<file path="src/rtl/fec_run_controller.sv">
`default_nettype none
// +----------------------------------------------------------------------------+
// | fec_run_controller                                                         |
// | Run sequencer for parallel_sys1: resets the datapath, streams the          |
// | probability table, runs until a stop condition, then latches statistics.   |
// | Optional feature macro: FEC_CTRL_TIMEOUT_EN (RUN cycle limit, reason 3).   |
// | Revision: 1.0                                                              |
// +----------------------------------------------------------------------------+
module fec_run_controller #(
    parameter int MAX_ENTRIES  = 16,
    parameter int RST_CYCLES   = 4,
    parameter int DRAIN_CYCLES = 8
) (
    input  logic                           clk,
    input  logic                           rstn,
    input  logic                           cfg_we,
    input  logic [$clog2(MAX_ENTRIES)-1:0] cfg_addr,
    input  logic [63:0]                    cfg_data,
    input  logic [$clog2(MAX_ENTRIES):0]   n_entries,
    input  logic                           start,
    input  logic                           abort,
    input  logic [63:0]                    target_bits,
    input  logic [63:0]                    target_frame_errors,
`ifdef FEC_CTRL_TIMEOUT_EN
    input  logic [63:0]                    timeout_cycles,
`endif
    input  logic [63:0]                    total_bits,
    input  logic [63:0]                    total_bit_errors_pre,
    input  logic [63:0]                    total_bit_errors_post,
    input  logic [63:0]                    total_frames,
    input  logic [63:0]                    total_frame_errors,
    output logic                           sys_rstn,
    output logic                           sys_en,
    output logic [31:0]                    probability_idx,
    output logic [63:0]                    probability_in,
    output logic                           busy,
    output logic                           done,
    output logic [1:0]                     stop_reason,
    output logic [63:0]                    res_bits,
    output logic [63:0]                    res_bit_errors_pre,
    output logic [63:0]                    res_bit_errors_post,
    output logic [63:0]                    res_frames,
    output logic [63:0]                    res_frame_errors
);

    localparam int AW = $clog2(MAX_ENTRIES);

    localparam logic [2:0] c_ST_IDLE      = 3'd0;
    localparam logic [2:0] c_ST_RESET_SYS = 3'd1;
    localparam logic [2:0] c_ST_LOAD      = 3'd2;
    localparam logic [2:0] c_ST_PARK      = 3'd3;
    localparam logic [2:0] c_ST_RUN       = 3'd4;
    localparam logic [2:0] c_ST_DRAIN     = 3'd5;
    localparam logic [2:0] c_ST_DONE      = 3'd6;

    localparam logic [1:0] c_RSN_BITS   = 2'd0;
    localparam logic [1:0] c_RSN_FRAMES = 2'd1;
    localparam logic [1:0] c_RSN_ABORT  = 2'd2;
`ifdef FEC_CTRL_TIMEOUT_EN
    localparam logic [1:0] c_RSN_TIMEOUT = 2'd3;
`endif

    localparam logic [31:0] c_RST_LAST   = RST_CYCLES - 1;
    localparam logic [31:0] c_DRAIN_LAST = DRAIN_CYCLES - 1;
    localparam logic [AW:0] c_MAX_N      = MAX_ENTRIES[AW:0];
    localparam logic [31:0] c_IDX_IDLE   = 32'hFFFF_FFFF;

    logic [2:0]  r_state, w_state_nxt;
    logic [31:0] r_cnt, w_cnt_nxt;
    logic [AW:0] r_n_load;
    logic [31:0] w_n_ext;
    logic [1:0]  r_reason, w_reason;
    logic        w_timeout, w_hit_bits, w_hit_frames;
    logic [63:0] r_table [MAX_ENTRIES];

    logic        r_sys_rstn, r_sys_en, r_busy, r_done;
    logic [31:0] r_idx;
    logic [63:0] r_prob_in;
    logic [1:0]  r_stop_reason;
    logic [63:0] r_res_bits, r_res_pre, r_res_post, r_res_frames, r_res_fe;

`ifdef FEC_CTRL_TIMEOUT_EN
    logic [63:0] r_run_cnt;
    assign w_timeout = (timeout_cycles != 64'd0) && (r_run_cnt == timeout_cycles - 64'd1);
`else
    assign w_timeout = 1'b0;
`endif

    assign w_hit_bits   = (target_bits != 64'd0) && (total_bits >= target_bits);
    assign w_hit_frames = (target_frame_errors != 64'd0) && (total_frame_errors >= target_frame_errors);
    assign w_n_ext      = 32'(r_n_load);

    always_comb begin
        w_state_nxt = r_state;
        w_reason    = r_reason;
        case (r_state)
            c_ST_IDLE: if (start) w_state_nxt = c_ST_RESET_SYS;
            c_ST_RESET_SYS: begin
                if (abort) begin
                    w_state_nxt = c_ST_DONE;
                    w_reason    = c_RSN_ABORT;
                end else if (r_cnt == c_RST_LAST) begin
                    w_state_nxt = (r_n_load == '0) ? c_ST_PARK : c_ST_LOAD;
                end
            end
            c_ST_LOAD: begin
                if (abort) begin
                    w_state_nxt = c_ST_DONE;
                    w_reason    = c_RSN_ABORT;
                end else if (r_cnt == w_n_ext - 32'd1) begin
                    w_state_nxt = c_ST_PARK;
                end
            end
            c_ST_PARK: w_state_nxt = c_ST_RUN;
            c_ST_RUN: begin
                // Stop priority: abort > timeout > bits > frame errors
                if (abort || w_timeout || w_hit_bits || w_hit_frames) w_state_nxt = c_ST_DRAIN;
                if (abort) w_reason = c_RSN_ABORT;
`ifdef FEC_CTRL_TIMEOUT_EN
                else if (w_timeout) w_reason = c_RSN_TIMEOUT;
`endif
                else if (w_hit_bits) w_reason = c_RSN_BITS;
                else if (w_hit_frames) w_reason = c_RSN_FRAMES;
            end
            c_ST_DRAIN: if (r_cnt == c_DRAIN_LAST) w_state_nxt = c_ST_DONE;
            c_ST_DONE: w_state_nxt = c_ST_IDLE;
            default: w_state_nxt = c_ST_IDLE;
        endcase
        // Per-state cycle counter doubles as the load index
        w_cnt_nxt = (w_state_nxt != r_state) ? 32'd0 : r_cnt + 32'd1;
    end

    always_ff @(posedge clk) begin
        if (!rstn) begin
            for (int i = 0; i < MAX_ENTRIES; i++) r_table[i] <= '0;
        end else if (cfg_we && r_state == c_ST_IDLE) begin
            r_table[cfg_addr] <= cfg_data;
        end
    end

    always_ff @(posedge clk) begin
        if (!rstn) begin
            r_state       <= c_ST_IDLE;
            r_cnt         <= '0;
            r_n_load      <= '0;
            r_reason      <= '0;
            r_sys_rstn    <= 1'b0;
            r_sys_en      <= 1'b0;
            r_idx         <= c_IDX_IDLE;
            r_prob_in     <= '0;
            r_busy        <= 1'b0;
            r_done        <= 1'b0;
            r_stop_reason <= '0;
            r_res_bits    <= '0;
            r_res_pre     <= '0;
            r_res_post    <= '0;
            r_res_frames  <= '0;
            r_res_fe      <= '0;
        end else begin
            r_state  <= w_state_nxt;
            r_cnt    <= w_cnt_nxt;
            r_reason <= w_reason;
            if (r_state == c_ST_IDLE && start)
                r_n_load <= (n_entries > c_MAX_N) ? c_MAX_N : n_entries;
            // Outside a run the datapath reset keeps its last value so counters stay readable
            if (w_state_nxt == c_ST_RESET_SYS) r_sys_rstn <= 1'b0;
            else if (w_state_nxt != c_ST_IDLE) r_sys_rstn <= 1'b1;
            r_sys_en <= (w_state_nxt == c_ST_RUN);
            r_busy   <= (w_state_nxt != c_ST_IDLE);
            r_done   <= (w_state_nxt == c_ST_DONE);
            if (w_state_nxt == c_ST_LOAD) begin
                r_idx     <= w_cnt_nxt;
                r_prob_in <= r_table[w_cnt_nxt[AW-1:0]];
            end else begin
                r_idx     <= c_IDX_IDLE;
            end
            if (w_state_nxt == c_ST_DONE) begin
                r_stop_reason <= w_reason;
                r_res_bits    <= total_bits;
                r_res_pre     <= total_bit_errors_pre;
                r_res_post    <= total_bit_errors_post;
                r_res_frames  <= total_frames;
                r_res_fe      <= total_frame_errors;
            end
        end
    end

`ifdef FEC_CTRL_TIMEOUT_EN
    always_ff @(posedge clk) begin
        if (!rstn || r_state != c_ST_RUN) r_run_cnt <= '0;
        else                              r_run_cnt <= r_run_cnt + 64'd1;
    end
`endif

    assign sys_rstn            = r_sys_rstn;
    assign sys_en              = r_sys_en;
    assign probability_idx     = r_idx;
    assign probability_in      = r_prob_in;
    assign busy                = r_busy;
    assign done                = r_done;
    assign stop_reason         = r_stop_reason;
    assign res_bits            = r_res_bits;
    assign res_bit_errors_pre  = r_res_pre;
    assign res_bit_errors_post = r_res_post;
    assign res_frames          = r_res_frames;
    assign res_frame_errors    = r_res_fe;

endmodule
`default_nettype wire

</file>
<file path="config.mk">
export PLATFORM = ihp-sg13g2
export DESIGN_NAME = fec_run_controller
export DESIGN_NICKNAME = d
export VERILOG_FILES = /design/src/rtl/fec_run_controller.sv
export SDC_FILE = /design/constraint.sdc
export NUM_CORES = 2
export LEC_CHECK = 0
export BUFFER_PORTS_ARGS = -buffer_cell sg13g2_buf_2
export CAP_MARGIN = 20
export CORE_MARGIN = 20
export CORE_UTILIZATION = 58
export CTS_CLUSTER_SIZE = 5
export DETAILED_ROUTE_END_ITERATION = 10
export PLACE_DENSITY = 0.82
export SLEW_MARGIN = 20
export SYNTH_ARGS = -nofsm -noshare
export SYNTH_HDL_FRONTEND = slang
export SYNTH_SLANG_ARGS = --single-unit
</file>
<file path="constraint.sdc">
create_clock -name clk -period 3.3 [get_ports clk]
set_input_delay 0.66 -clock clk [delete_from_list [all_inputs] [get_ports clk]]
set_output_delay 0.66 -clock clk [all_outputs]
set_load 0.02 [all_outputs]
</file>
<file path="ihp-sg13g2_excerpts/config.mk">
# From ihp-sg13g2/config.mk (excerpt)
# A value set with ?= is a default, which the design's own settings replace.
export DONT_USE_CELLS += \
sg13g2_lgcp_1 \
sg13g2_sighold \
sg13g2_slgcp_1 \
sg13g2_dfrbp_2
export IO_PLACER_V ?= Metal2
export IO_PLACER_H ?= Metal3
export CORE_MARGIN ?= 17.5
export PLACE_DENSITY ?= 0.65
export MIN_ROUTING_LAYER    ?= Metal2
export MAX_ROUTING_LAYER    ?= Metal5
</file>
<file path="ihp-sg13g2_excerpts/tech.lef">
# From ihp-sg13g2/lef/sg13g2_tech.lef (excerpt)
LAYER Metal2
  TYPE ROUTING ;
  DIRECTION VERTICAL ;
  PITCH 0.48 ;
  WIDTH 0.20 ;
END Metal2
LAYER Metal3
  TYPE ROUTING ;
  DIRECTION HORIZONTAL ;
  PITCH 0.42 ;
  WIDTH 0.20 ;
END Metal3
LAYER Metal4
  TYPE ROUTING ;
  DIRECTION VERTICAL ;
  PITCH 0.48 ;
  WIDTH 0.20 ;
END Metal4
LAYER Metal5
  TYPE ROUTING ;
  DIRECTION HORIZONTAL ;
  PITCH 0.42 ;
  WIDTH 0.20 ;
END Metal5
# From ihp-sg13g2/lef/sg13g2_stdcell.lef (excerpt)
SITE CoreSite
  CLASS CORE ;
  SIZE 0.48 BY 3.78 ;
END CoreSite
</file>
<file path="ihp-sg13g2_excerpts/setRC.tcl">
# From ihp-sg13g2/setRC.tcl (excerpt)
# kohm/um and pF/um, for estimates until the routed wires are extracted.
set_layer_rc -layer Metal2 -resistance 2.53519E-03 -capacitance 1.69121E-04
set_layer_rc -layer Metal3 -resistance 1.54329E-03 -capacitance 1.82832E-04
set_layer_rc -layer Metal4 -resistance 6.31424E-04 -capacitance 1.66454E-04
set_layer_rc -layer Metal5 -resistance 6.84051E-04 -capacitance 8.57431E-05
set_wire_rc -signal -resistance 2.07259E-03 -capacitance 1.73072E-04
set_wire_rc -clock -resistance 2.48603E-03 -capacitance 1.44812E-04
</file>
<file path="ihp-sg13g2_excerpts/cells.lib">
/* An excerpt, not the whole library; the values are those that the flow read. It holds, for a
   selection of cell families, the type with the most total area after synthesis. It also covers
   part of the worst setup path after layout. Some of that path's arcs have their delay table, with
   only the index points near the path's slews and loads. Where several tables fit an arc's edges,
   the slowest sets its delay; tables that set no delay on this path are left out. The other tables
   are samples, cut to their first index points. Other cells, attributes and tables are omitted. */
/* ihp-sg13g2/lib/sg13g2_stdcell_typ_1p20V_25C.lib */
library (sg13g2_stdcell_typ_1p20V_25C) {
  delay_model : table_lookup;
  capacitive_load_unit (1,pf);
  leakage_power_unit : "1pW";
  time_unit : "1ns";
  voltage_unit : "1V";
  nom_temperature : 25;
  nom_voltage : 1.2;
  operating_conditions (sg13g2_stdcell_typ_1p20V_25C) {
    process : 1;
    temperature : 25;
    voltage : 1.2;
  }
  power_lut_template (POWER_7x7ds1) {
    variable_1 : input_transition_time;
    variable_2 : total_output_net_capacitance;
  }
  lu_table_template (TIMING_DELAY_7x7ds1) {
    variable_1 : input_net_transition;
    variable_2 : total_output_net_capacitance;
  }
  power_lut_template (passive_POWER_7x1ds1) {
    variable_1 : input_transition_time;
  }
  cell (sg13g2_a21oi_1) {
    area : 9.072;
    cell_leakage_power : 114.477;
    pin (Y) {
      direction : "output";
      function : "!((A1*A2)+B1)";
    }
    pin (A1) {
      direction : "input";
      capacitance : 0.00301392;
    }
    pin (A2) {
      direction : "input";
      capacitance : 0.00304949;
    }
    pin (B1) {
      direction : "input";
      capacitance : 0.00287829;
    }
  }
  cell (sg13g2_a221oi_1) {
    area : 14.5152;
    pin (Y) {
      direction : "output";
      function : "!((A1*A2)+(B1*B2)+C1)";
      timing () {
        related_pin : "B2";
        timing_sense : negative_unate;
        timing_type : combinational;
        when : "(A1 * !A2 * B1 * !C1)";
        cell_rise (TIMING_DELAY_7x7ds1) {
          index_1 ("0.0966, 0.174, 0.3294");
          index_2 ("0.001, 0.0234");
          values ( \
            "0.136267, 0.33759", \
            "0.157489, 0.364341", \
            "0.190059, 0.415989" \
          );
        }
      }
    }
    pin (A1) {
      direction : "input";
      capacitance : 0.00296655;
    }
    pin (A2) {
      direction : "input";
      capacitance : 0.00300247;
    }
    pin (B1) {
      direction : "input";
      capacitance : 0.00292453;
    }
    pin (B2) {
      direction : "input";
      capacitance : 0.00302059;
    }
    pin (C1) {
      direction : "input";
      capacitance : 0.0028559;
    }
  }
  cell (sg13g2_buf_1) {
    area : 7.2576;
    cell_leakage_power : 110.317;
    pin (X) {
      direction : "output";
      function : "A";
    }
    pin (A) {
      direction : "input";
      capacitance : 0.00226339;
    }
  }
  cell (sg13g2_buf_8) {
    area : 23.5872;
    pin (X) {
      direction : "output";
      function : "A";
      timing () {
        related_pin : "A";
        timing_sense : positive_unate;
        timing_type : combinational;
        cell_rise (TIMING_DELAY_7x7ds1) {
          index_1 ("0.0186, 0.0966, 0.174");
          index_2 ("0.001, 0.1872");
          values ( \
            "0.0558704, 0.128711", \
            "0.0936785, 0.167695", \
            "0.118276, 0.194256" \
          );
        }
      }
    }
    pin (A) {
      direction : "input";
      capacitance : 0.00856578;
    }
  }
  cell (sg13g2_dfrbpq_1) {
    area : 48.9888;
    cell_leakage_power : 510.516;
    pin (Q) {
      direction : "output";
      function : "IQ";
    }
    pin (CLK) {
      direction : "input";
      capacitance : 0.00276968;
      internal_power () {
        rise_power (passive_POWER_7x1ds1) {
          index_1 ("0.0186, 0.0966, 0.174");
          values ( \
            "0.0110468, 0.0106605, 0.0106869" \
          );
        }
      }
    }
    pin (D) {
      direction : "input";
      capacitance : 0.00141962;
    }
    pin (RESET_B) {
      direction : "input";
      capacitance : 0.00508666;
    }
    ff (IQ,IQN) {
      clear : "RESET_B'";
      clocked_on : "CLK";
      next_state : "D";
    }
  }
  cell (sg13g2_nand2_1) {
    area : 7.2576;
    cell_leakage_power : 81.2456;
    pin (Y) {
      direction : "output";
      function : "!(A*B)";
    }
    pin (A) {
      direction : "input";
      capacitance : 0.00288593;
    }
    pin (B) {
      direction : "input";
      capacitance : 0.00297812;
    }
  }
  cell (sg13g2_nand2b_1) {
    area : 9.072;
    pin (Y) {
      direction : "output";
      function : "!(!A_N*B)";
      timing () {
        related_pin : "A_N";
        timing_sense : positive_unate;
        timing_type : combinational;
        cell_fall (TIMING_DELAY_7x7ds1) {
          index_1 ("0.0186, 0.0966, 0.174");
          index_2 ("0.001, 0.0234");
          values ( \
            "0.0626503, 0.158686", \
            "0.0948581, 0.191487", \
            "0.11484, 0.211766" \
          );
        }
      }
    }
    pin (A_N) {
      direction : "input";
      capacitance : 0.00224218;
    }
    pin (B) {
      direction : "input";
      capacitance : 0.00302537;
    }
  }
  cell (sg13g2_nor4_2) {
    area : 21.7728;
    pin (Y) {
      direction : "output";
      function : "!(A+B+C+D)";
      timing () {
        related_pin : "A";
        timing_sense : negative_unate;
        timing_type : combinational;
        cell_fall (TIMING_DELAY_7x7ds1) {
          index_1 ("0.174, 0.3294, 0.6408");
          index_2 ("0.001, 0.0468, 0.078");
          values ( \
            "0.0820734, 0.169756, 0.212459", \
            "0.110979, 0.227688, 0.280856", \
            "0.150344, 0.312697, 0.384723" \
          );
        }
      }
    }
    pin (A) {
      direction : "input";
      capacitance : 0.00575888;
    }
    pin (B) {
      direction : "input";
      capacitance : 0.00571716;
    }
    pin (C) {
      direction : "input";
      capacitance : 0.00567206;
    }
    pin (D) {
      direction : "input";
      capacitance : 0.00553397;
    }
  }
  cell (sg13g2_o21ai_1) {
    area : 9.072;
    cell_leakage_power : 126.64;
    pin (Y) {
      direction : "output";
      function : "!((A1+A2)*B1)";
      internal_power () {
        related_pin : "B1";
        rise_power (POWER_7x7ds1) {
          index_1 ("0.0186, 0.0966");
          index_2 ("0.001, 0.0234, 0.039");
          values ( \
            "0.00172614, 0.00224959, 0.00224182", \
            "0.00156982, 0.00200902, 0.00204874" \
          );
        }
      }
    }
    pin (A1) {
      direction : "input";
      capacitance : 0.00337155;
    }
    pin (A2) {
      direction : "input";
      capacitance : 0.0033406;
    }
    pin (B1) {
      direction : "input";
      capacitance : 0.00320963;
    }
  }
  cell (sg13g2_or3_1) {
    area : 12.7008;
    pin (X) {
      direction : "output";
      function : "(A+B+C)";
      timing () {
        related_pin : "B";
        timing_sense : positive_unate;
        timing_type : combinational;
        cell_fall (TIMING_DELAY_7x7ds1) {
          index_1 ("0.0186, 0.0966");
          index_2 ("0.001, 0.0234");
          values ( \
            "0.128107, 0.203094", \
            "0.156272, 0.231527" \
          );
        }
      }
    }
    pin (A) {
      direction : "input";
      capacitance : 0.00259423;
    }
    pin (B) {
      direction : "input";
      capacitance : 0.00252763;
    }
    pin (C) {
      direction : "input";
      capacitance : 0.00240308;
    }
  }
}
</file>
After elaboration in Yosys (flattened, before gate mapping) --
Memory sizes are Yosys's and may differ from the RTL's. A register that Yosys moved wholly into a read port is not among the register bits. Index checks and enable logic that the tools add are counted.
Cells by class: $add $sub $neg 2, multiply operators 0, divide/modulo/power cells 0, magnitude comparators 3, equal/unequal tests 13, shift operators 0, multiplexer cells 23, bitwise operators 1, reduce and logical (&&, ||, !) cells 16
Operators with widths (count):
- greater-or-equal comparator 64 bit | 2
- nonzero test 64 bit | 2
- two-way mux 64 bit | 1
- OR reduction 64 bit | 1
- adder 32 x 1 -> 32 bit (second input constant) | 1
- equality test 32 x 2 -> 1 bit (second input constant) | 1
- equality test 32 x 3 -> 1 bit (second input constant) | 1
- equality test 32 bit | 1
- two-way mux 32 bit | 1
- two-way mux 3 bit | 7
- one-hot mux 3 bit (6 select lines) | 1
- equality test 3 bit (second input constant) | 4
- equality test 3 x 2 -> 1 bit (second input constant) | 3
- two-way mux 2 bit | 4
- equality test 3 x 1 -> 1 bit (second input constant) | 2
- two-way mux 1 bit | 6
- subtractor 5 x 1 -> 6 bit (second input constant) | 1
- > comparator 5 bit (second input constant) | 1
- zero test 5 bit | 1
- two-way mux 5 bit | 1
- logical AND 1 bit | 4
- two-way mux 4 bit | 1
- one-hot mux 2 bit (2 select lines) | 1
- OR reduction 2 bit | 2
- 7 further kinds | 8
Word-level totals: register bits 400, latch bits 0, memory bits (writable) 1024, bits in read-only memories 0, bits of input ports 526, output and inout port bits 422, logic and storage cells 74, memories 1
Memories:
- r_table | words 16, width 64, read ports 1, clocked after memory_dff 1, wr ports 16, RTL line 74 | logic [63:0] r_table [MAX_ENTRIES];

Logic depth before layout (Yosys ltp) --
depth after elaboration 8, gate-level depth with buffers 20, depth with buffers taken out 12

Worst setup path after synthesis --
No wires, ideal clock.
path kind input -> register, start in target_bits[59], end reg r_prob_in[29] (netlist: probability_in[29]), read port of r_table, setup time 0.121 ns, arrival 2.551 ns, data required time 3.179 ns, path slack 0.627 ns, stages on the path 17, buffers on the path 5, cell sequence buf_4 > nor4_2 > nand4_1 > nor4_2 > or4_1 > a21oi_1 > o21ai_1 > nand4_1 > buf_4 > a221oi_1 > buf_8 > buf_16 > buf_8 > a21oi_2 > a221oi_1 > nor4_2 > or3_1
Between the ends: word-level cells in the longest chain between the ends 8, elaborated cells between the ends (all ways) 10, those cells by class order compare: 1; eq/ne: 2; mux: 3; reduce/logical: 4
Ends and longest elaborated chain:
- start, declared | RTL line 22 | input logic [63:0] target_bits,
- greater-or-equal comparator 64 bit or nonzero test 64 bit (tied branches) | RTL line 89 | assign w_hit_bits = (target_bits != 64'd0) && (total_bits >= target_bits);
- logical AND 1 bit (*) | RTL line 89
- logical OR 1 bit (*) (2 in a row) | RTL line 117 | if (abort || w_timeout || w_hit_bits || w_hit_frames) w_state_nxt = c_ST_DRAIN;
- two-way mux 3 bit (*) | RTL line 117
- one-hot mux 3 bit (6 select lines) (*) | RTL line 96 | case (r_state)
- inequality test 3 bit | RTL line 130 | w_cnt_nxt = (w_state_nxt != r_state) ? 32'd0 : r_cnt + 32'd1;
- two-way mux 32 bit | RTL line 130
- end, declared | RTL line 78 | logic [63:0] r_prob_in;
Every way passes the cells marked *; elsewhere a longest branch is shown, timed or not. A chain may end at the register's enable or synchronous reset.

Final worst setup path --
start in total_bits[11], end reg r_prob_in[13] (netlist: probability_in[13]), read port of r_table
Between the ends: word-level cells in the longest chain between the ends 8, elaborated cells between the ends (all ways) 9, those cells by class order compare: 1; eq/ne: 2; mux: 3; reduce/logical: 3
Ends and longest elaborated chain:
- start, declared | RTL line 27 | input logic [63:0] total_bits,
- greater-or-equal comparator 64 bit (*) | RTL line 89
- logical AND 1 bit (*) | RTL line 89
- logical OR 1 bit (*) (2 in a row) | RTL line 117
- two-way mux 3 bit (*) | RTL line 117
- one-hot mux 3 bit (6 select lines) (*) | RTL line 96
- inequality test 3 bit | RTL line 130
- two-way mux 32 bit | RTL line 130
Marks and branches as above.

Use of the excerpt's cells after synthesis --
Cells by type:
- dfrbpq_1 | count 1488, area of all instances 72895.3 µm²
- o21ai_1 | count 1628, area of all instances 14769.2 µm²
- nand2_1 | count 1182, area of all instances 8578.5 µm²
- buf_1 | count 631, area of all instances 4579.5 µm²
- a21oi_1 | count 424, area of all instances 3846.5 µm²
- a221oi_1 | count 189, area of all instances 2743.4 µm²
- nand2b_1 | count 144, area of all instances 1306.4 µm²
- buf_8 | count 53, area of all instances 1250.1 µm²
- nor4_2 | count 47, area of all instances 1023.3 µm²
- or3_1 | count 63, area of all instances 800.2 µm²
- types not in the excerpt (31) | count 2300, area of all instances 23497.2 µm²
- all cells | count 8149, area of all instances 135289.6 µm²

Worst setup path after layout, arc by arc --
With extracted wires. A load is pins plus wire; the timer also models wire resistance, so a delay can differ from the table's value at that load.
Start of the path: path kind input -> register, arrival at the input port 0.6600 ns
Arc by arc:
- buf_2 | arc A->X, edges fall->fall, wire delay to the input 0.0000 ns, input slew 0.0001 ns, fanout 4, output load 0.0290 pF, arc delay 0.0896 ns, output arrival 0.7496 ns
- nand2b_1 | arc A_N->Y, edges fall->fall, wire delay to the input 0.0004 ns, input slew 0.0558 ns, fanout 2, output load 0.0155 pF, arc delay 0.1403 ns, output arrival 0.8903 ns
- a221oi_1 | arc B2->Y, edges fall->rise, wire delay to the input 0.0001 ns, input slew 0.1019 ns, fanout 2, output load 0.0113 pF, arc delay 0.2303 ns, output arrival 1.1207 ns
- nand4_1 | arc A->Y, edges rise->fall, wire delay to the input 0.0002 ns, input slew 0.2033 ns, fanout 1, output load 0.0088 pF, arc delay 0.1793 ns, output arrival 1.3002 ns
- a21oi_1 | arc B1->Y, edges fall->rise, wire delay to the input 0.0001 ns, input slew 0.1513 ns, fanout 1, output load 0.0044 pF, arc delay 0.1062 ns, output arrival 1.4065 ns
- a221oi_1 | arc A1->Y, edges rise->fall, wire delay to the input 0.0000 ns, input slew 0.0825 ns, fanout 1, output load 0.0173 pF, arc delay 0.1571 ns, output arrival 1.5636 ns
- o21ai_1 | arc A2->Y, edges fall->rise, wire delay to the input 0.0004 ns, input slew 0.1432 ns, fanout 1, output load 0.0079 pF, arc delay 0.1537 ns, output arrival 1.7177 ns
- nand4_1 | arc C->Y, edges rise->fall, wire delay to the input 0.0001 ns, input slew 0.1248 ns, fanout 1, output load 0.0310 pF, arc delay 0.3558 ns, output arrival 2.0736 ns
- buf_4 | arc A->X, edges fall->fall, wire delay to the input 0.0016 ns, input slew 0.3692 ns, fanout 6, output load 0.0276 pF, arc delay 0.1864 ns, output arrival 2.2616 ns
- buf_1 | arc A->X, edges fall->fall, wire delay to the input 0.0007 ns, input slew 0.0483 ns, fanout 1, output load 0.0094 pF, arc delay 0.0861 ns, output arrival 2.3484 ns
- a221oi_1 | arc A2->Y, edges fall->rise, wire delay to the input 0.0002 ns, input slew 0.0386 ns, fanout 1, output load 0.0058 pF, arc delay 0.1692 ns, output arrival 2.5177 ns
- buf_2 | arc A->X, edges rise->rise, wire delay to the input 0.0001 ns, input slew 0.1453 ns, fanout 3, output load 0.0385 pF, arc delay 0.1671 ns, output arrival 2.6849 ns
- buf_8 | arc A->X, edges rise->rise, wire delay to the input 0.0013 ns, input slew 0.0895 ns, fanout 7, output load 0.0547 pF, arc delay 0.1110 ns, output arrival 2.7973 ns
- nand2_2 | arc B->Y, edges rise->fall, wire delay to the input 0.0010 ns, input slew 0.0415 ns, fanout 2, output load 0.0227 pF, arc delay 0.0894 ns, output arrival 2.8876 ns
- buf_4 | arc A->X, edges fall->fall, wire delay to the input 0.0002 ns, input slew 0.1145 ns, fanout 8, output load 0.1003 pF, arc delay 0.1738 ns, output arrival 3.0616 ns
- buf_1 | arc A->X, edges fall->fall, wire delay to the input 0.0018 ns, input slew 0.0880 ns, fanout 6, output load 0.0382 pF, arc delay 0.1707 ns, output arrival 3.2341 ns
- a221oi_1 | arc C1->Y, edges fall->rise, wire delay to the input 0.0014 ns, input slew 0.1239 ns, fanout 1, output load 0.0092 pF, arc delay 0.1604 ns, output arrival 3.3959 ns
- nor4_2 | arc A->Y, edges rise->fall, wire delay to the input 0.0001 ns, input slew 0.1780 ns, fanout 1, output load 0.0050 pF, arc delay 0.0905 ns, output arrival 3.4866 ns
- or3_1 | arc B->X, edges fall->fall, wire delay to the input 0.0001 ns, input slew 0.0582 ns, fanout 1, output load 0.0034 pF, arc delay 0.1506 ns, output arrival 3.6372 ns
At the end point: arrival 3.6372 ns, data required time 3.6253 ns, path slack -0.0120 ns

==> impl_metrics.json <==
{
  "final_nets": 11900,
  "clockPowerShare_pct": 43.2,
  "crit_type": "in2reg",
  "setup.worst_path.start": "total_bits[11]",
  "setup_slack_ps": -11.9,
  "worst-path-buf-inv": 7,
  "fp.dieArea_um2": 273000,
  "wl_per_cell_um": 36.6,
  "ys_types": 41,
  "postRouteAntennaNets": 0,
  "ir_worst_vdd_mv": 15.7,
  "rrSetupSlack_ps": 220,
  "drv_cap": 0,
  "ys_seq_elements": 1488,
  "cts.path.max_buffers": 4,
  "start_util_pct": 58.4,
  "clock_skew_ps": 15.6,
  "dp.cells": 11000,
  "syn_inst": 8149,
  "avgSynthCellArea_um2": 16.6,
  "h-tree-depth": 6,
  "clkTransAtPathRegs_ps": 20,
  "arrival_ps": 3640,
  "nFillCells": 8940,
  "startpoint_type": "input pin",
  "worstHoldPathType": "reg2reg",
  "postCtsHoldBufs": 0,
  "ios": 948,
  "min_from": "r_table[5][60]$_SDFFCE_PN0P_",
  "p_leak_nw": 4930,
  "dieHeight_um": 523,
  "fmax_mhz": 302,
  "viasPerCell": 6.65,
  "drv_fanout": 1,
  "hold_ws_ps": 284,
  "fin_area_um2": 177000,
  "setup_viol": 1,
  "place_area_um2": 158000,
  "drive_gt1_share_pct": 15.8,
  "ys.flop_type": "dfrbpq_1",
  "yosysWarnings": 1,
  "path_cells": "buf_2 > nand2b_1 > a221oi_1 > nand4_1 > a21oi_1 > a221oi_1 > o21ai_1 > nand4_1 > buf_4 > buf_1 > a221oi_1 > buf_2 > buf_8 > nand2_2 > buf_4 > buf_1 > a221oi_1 > nor4_2 > or3_1",
  "endpoint_kind": "flop",
  "dp_hpwl_um": 319000,
  "cts_tree": "done",
  "drc": 0,
  "syn_to_final_growth_pct": 30.5,
  "dr.pass1.iters": 5,
  "slew_headroom_pct": 62.6,
  "routed_wl_um": 417000,
  "worstPathRequired_ps": 3630,
  "overflow": 0,
  "clock-sinks": 1488,
  "power_mw": 57.2,
  "maxSlewViolCount": 0,
  "vias": 75700,
  "num_rows": 127,
  "cts-buffers-inserted": 379,
  "die_w_um": 523,
  "crit_top_cell": "a221oi_1",
  "worstMarginPinSlew_ps": 937,
  "power_density_nw_per_um2": 324,
  "clk_latency_ps": 450,
  "core_um2": 232000,
  "gp_congestion": 0.724,
  "grt_max_degree": 17,
  "p_sw_mw": 11.8,
  "ys_seq_area_share_pct": 53.9,
  "hold_violations": 0,
  "stdcell_count": 11400,
  "finalCritPeriodShare_pct": 100,
  "cpPeakStageDelay_ps": 360,
  "cp_max_fo": 8,
  "taps": 0,
  "p_seq_share_pct": 44.7,
  "cpMaxStageDelayCell": "nand4_1",
  "fin_crit_ps": 3310,
  "netlist_area_um2": 135000,
  "grtUsageTotal_pct": 18.8,
  "intPower_mw": 45.4,
  "grt_pass1_vias": 70500,
  "outcome": "complete, but fails checks",
  "antenna_found_initial": 1,
  "drt_iter0_drc": 7178,
  "violations": "max-fanout violations, negative setup slack",
  "root_buffer": "buf_16",
  "rsz0062_at_grt": "true",
  "reg2reg_from": "r_cnt[1]$_SDFF_PN0_",
  "grt_first_pass_wirelength_um": 591000,
  "finalCoreUtilization_pct": 76.2,
  "switching_share_pct": 20.6,
  "p_comb_share_pct": 12.1,
  "critical_path.top_delay_family": "simple AND/OR/NAND/NOR gates",
  "io_buffers": 947
}
[state kept, by name, indices dropped and copies added (netlist names)]
signal / flops
probability_in: 64
sys_en: 1
res_frame_errors: 64
r_n_load: 5
res_bit_errors_pre: 64
r_reason: 2
stop_reason: 2
res_bits: 64
done: 1
r_state: 3
r_cnt: 32
r_table: 1024
busy: 1
sys_rstn: 1
res_bit_errors_post: 64
probability_idx: 32
res_frames: 64
[cells by family after synthesis]
logic type             count (synthesis)  share of synthesized area [%]
XOR/XNOR                              86                          0.923
AO/OA/AOI/OAI                       2347                           16.8
AND/OR/NAND/NOR                     2915                           18.7
other                                  1                        0.00536
multiplexers                         179                           2.44
buffers and inverters               1133                           7.19
flip-flops                          1488                           53.9
[per-stage QoR]
step,TNS (ps),setup WS (ps)
CTS,0,68.1
global route,-49.6,-27.4
detailed placement,-33390,-576
finish,-11.9,-11.9
global placement,-23520,-356
floorplan,0,627
[cells in the final DEF, fill, tap and decap left out, drive strengths merged, types with 83 or more instances in the layout]
cell	instances
a221oi	189
nand3	676
tiehi	1488
nand2	1186
a21oi	487
buf	2630
nor2b	124
or2	83
mux2	176
dfrbpq	1488
inv	247
o21ai	1628
nand2b	147
nor2	213
and2	93
nor4	151
[routing by layer]
layer   wire [µm]  global-route usage, %  part of all wire (%)
Metal5       3110                  0.223                  0.75
Metal4      49200                   3.79                    12
Metal2     185000                   44.1                    44
Metal3     179000                   28.9                    43
[area by class of cell]
class                           count  area, µm²  area share [%]
Tie cell                         1488      10800            6.12
Clock buffer                      401      18200            10.3
Clock inverter                      1       7.26         0.00411
Timing Repair Buffer             2229      20600            11.7
Multi-Input combinational cell   5527      52700            29.8
Antenna cell                        2       10.9         0.00617
Sequential cell                  1488      72900            41.3
Inverter                          246       1340           0.762
[what timing repair did]
item | 4_1_cts | 5_1_grt
setup endpoints to repair | 4 | 10
resized for setup | 0 | 4
pin swaps | 2 | 7
setup buffers | 1 | 9
[cell usage after synthesis, types with 4 or more instances]
| library cell | instances | share of area (%) |
|---|---|---|
| nor2b_1 | 123 | 0.82 |
| buf_16 | 7 | 0.23 |
| and3_1 | 5 | 0.047 |
| xor2_1 | 33 | 0.35 |
| mux2_1 | 176 | 2.4 |
| buf_4 | 83 | 0.89 |
| a21oi_2 | 63 | 0.68 |
| nor4_2 | 47 | 0.76 |
| inv_1 | 245 | 0.99 |
| nand4_1 | 60 | 0.48 |
| nand3_1 | 676 | 4.5 |
| a221oi_1 | 189 | 2.0 |
| nor4_1 | 104 | 0.84 |
| xnor2_1 | 53 | 0.57 |
| and4_1 | 8 | 0.086 |
| a21oi_1 | 424 | 2.8 |
| nand3b_1 | 46 | 0.43 |
| or3_1 | 63 | 0.59 |
| a22oi_1 | 29 | 0.23 |
| o21ai_1 | 1628 | 11 |
| and2_1 | 93 | 0.62 |
| or2_1 | 83 | 0.56 |
| nor3_1 | 53 | 0.36 |
| nand2b_1 | 144 | 0.97 |
| nand2_2 | 4 | 0.032 |
| a21o_1 | 14 | 0.13 |
| buf_1 | 631 | 3.4 |
| dfrbpq_1 | 1488 | 54 |
| nor2_1 | 209 | 1.1 |
| nand2_1 | 1182 | 6.3 |
| nor2_2 | 4 | 0.032 |
| or4_1 | 4 | 0.043 |
| buf_8 | 53 | 0.92 |
| buf_2 | 113 | 0.76 |
[tightest hold or removal path, stage by stage, from the launching register on]
cell	delay (ps)
dfrbpq_1	170
nand3_1	40
o21ai_1	40
[worst paths after layout]
path,end,depth (start not counted)
worst max-delay path,probability_in[13]$_SDFFE_PN0P_,19
worst min-delay path,r_table[5][60]$_SDFFCE_PN0P_,2
worst max register to register,probability_in[37]$_SDFFE_PN0P_,14
worst min register to register,r_table[5][60]$_SDFFCE_PN0P_,2
[power by group through the flow]
stage          logic (mW)  registers, mW  clock network (mW)
2_1_floorplan        3.71           25.8                   0
3_3_place_gp         6.36           25.7                   0
3_5_place_dp         6.52           25.7                   0
4_1_cts              6.65           25.5                24.5
5_1_grt              7.31           25.6                25.3
6_report             6.92           25.5                24.7
No activity file was read; power rests on OpenSTA's default activity.
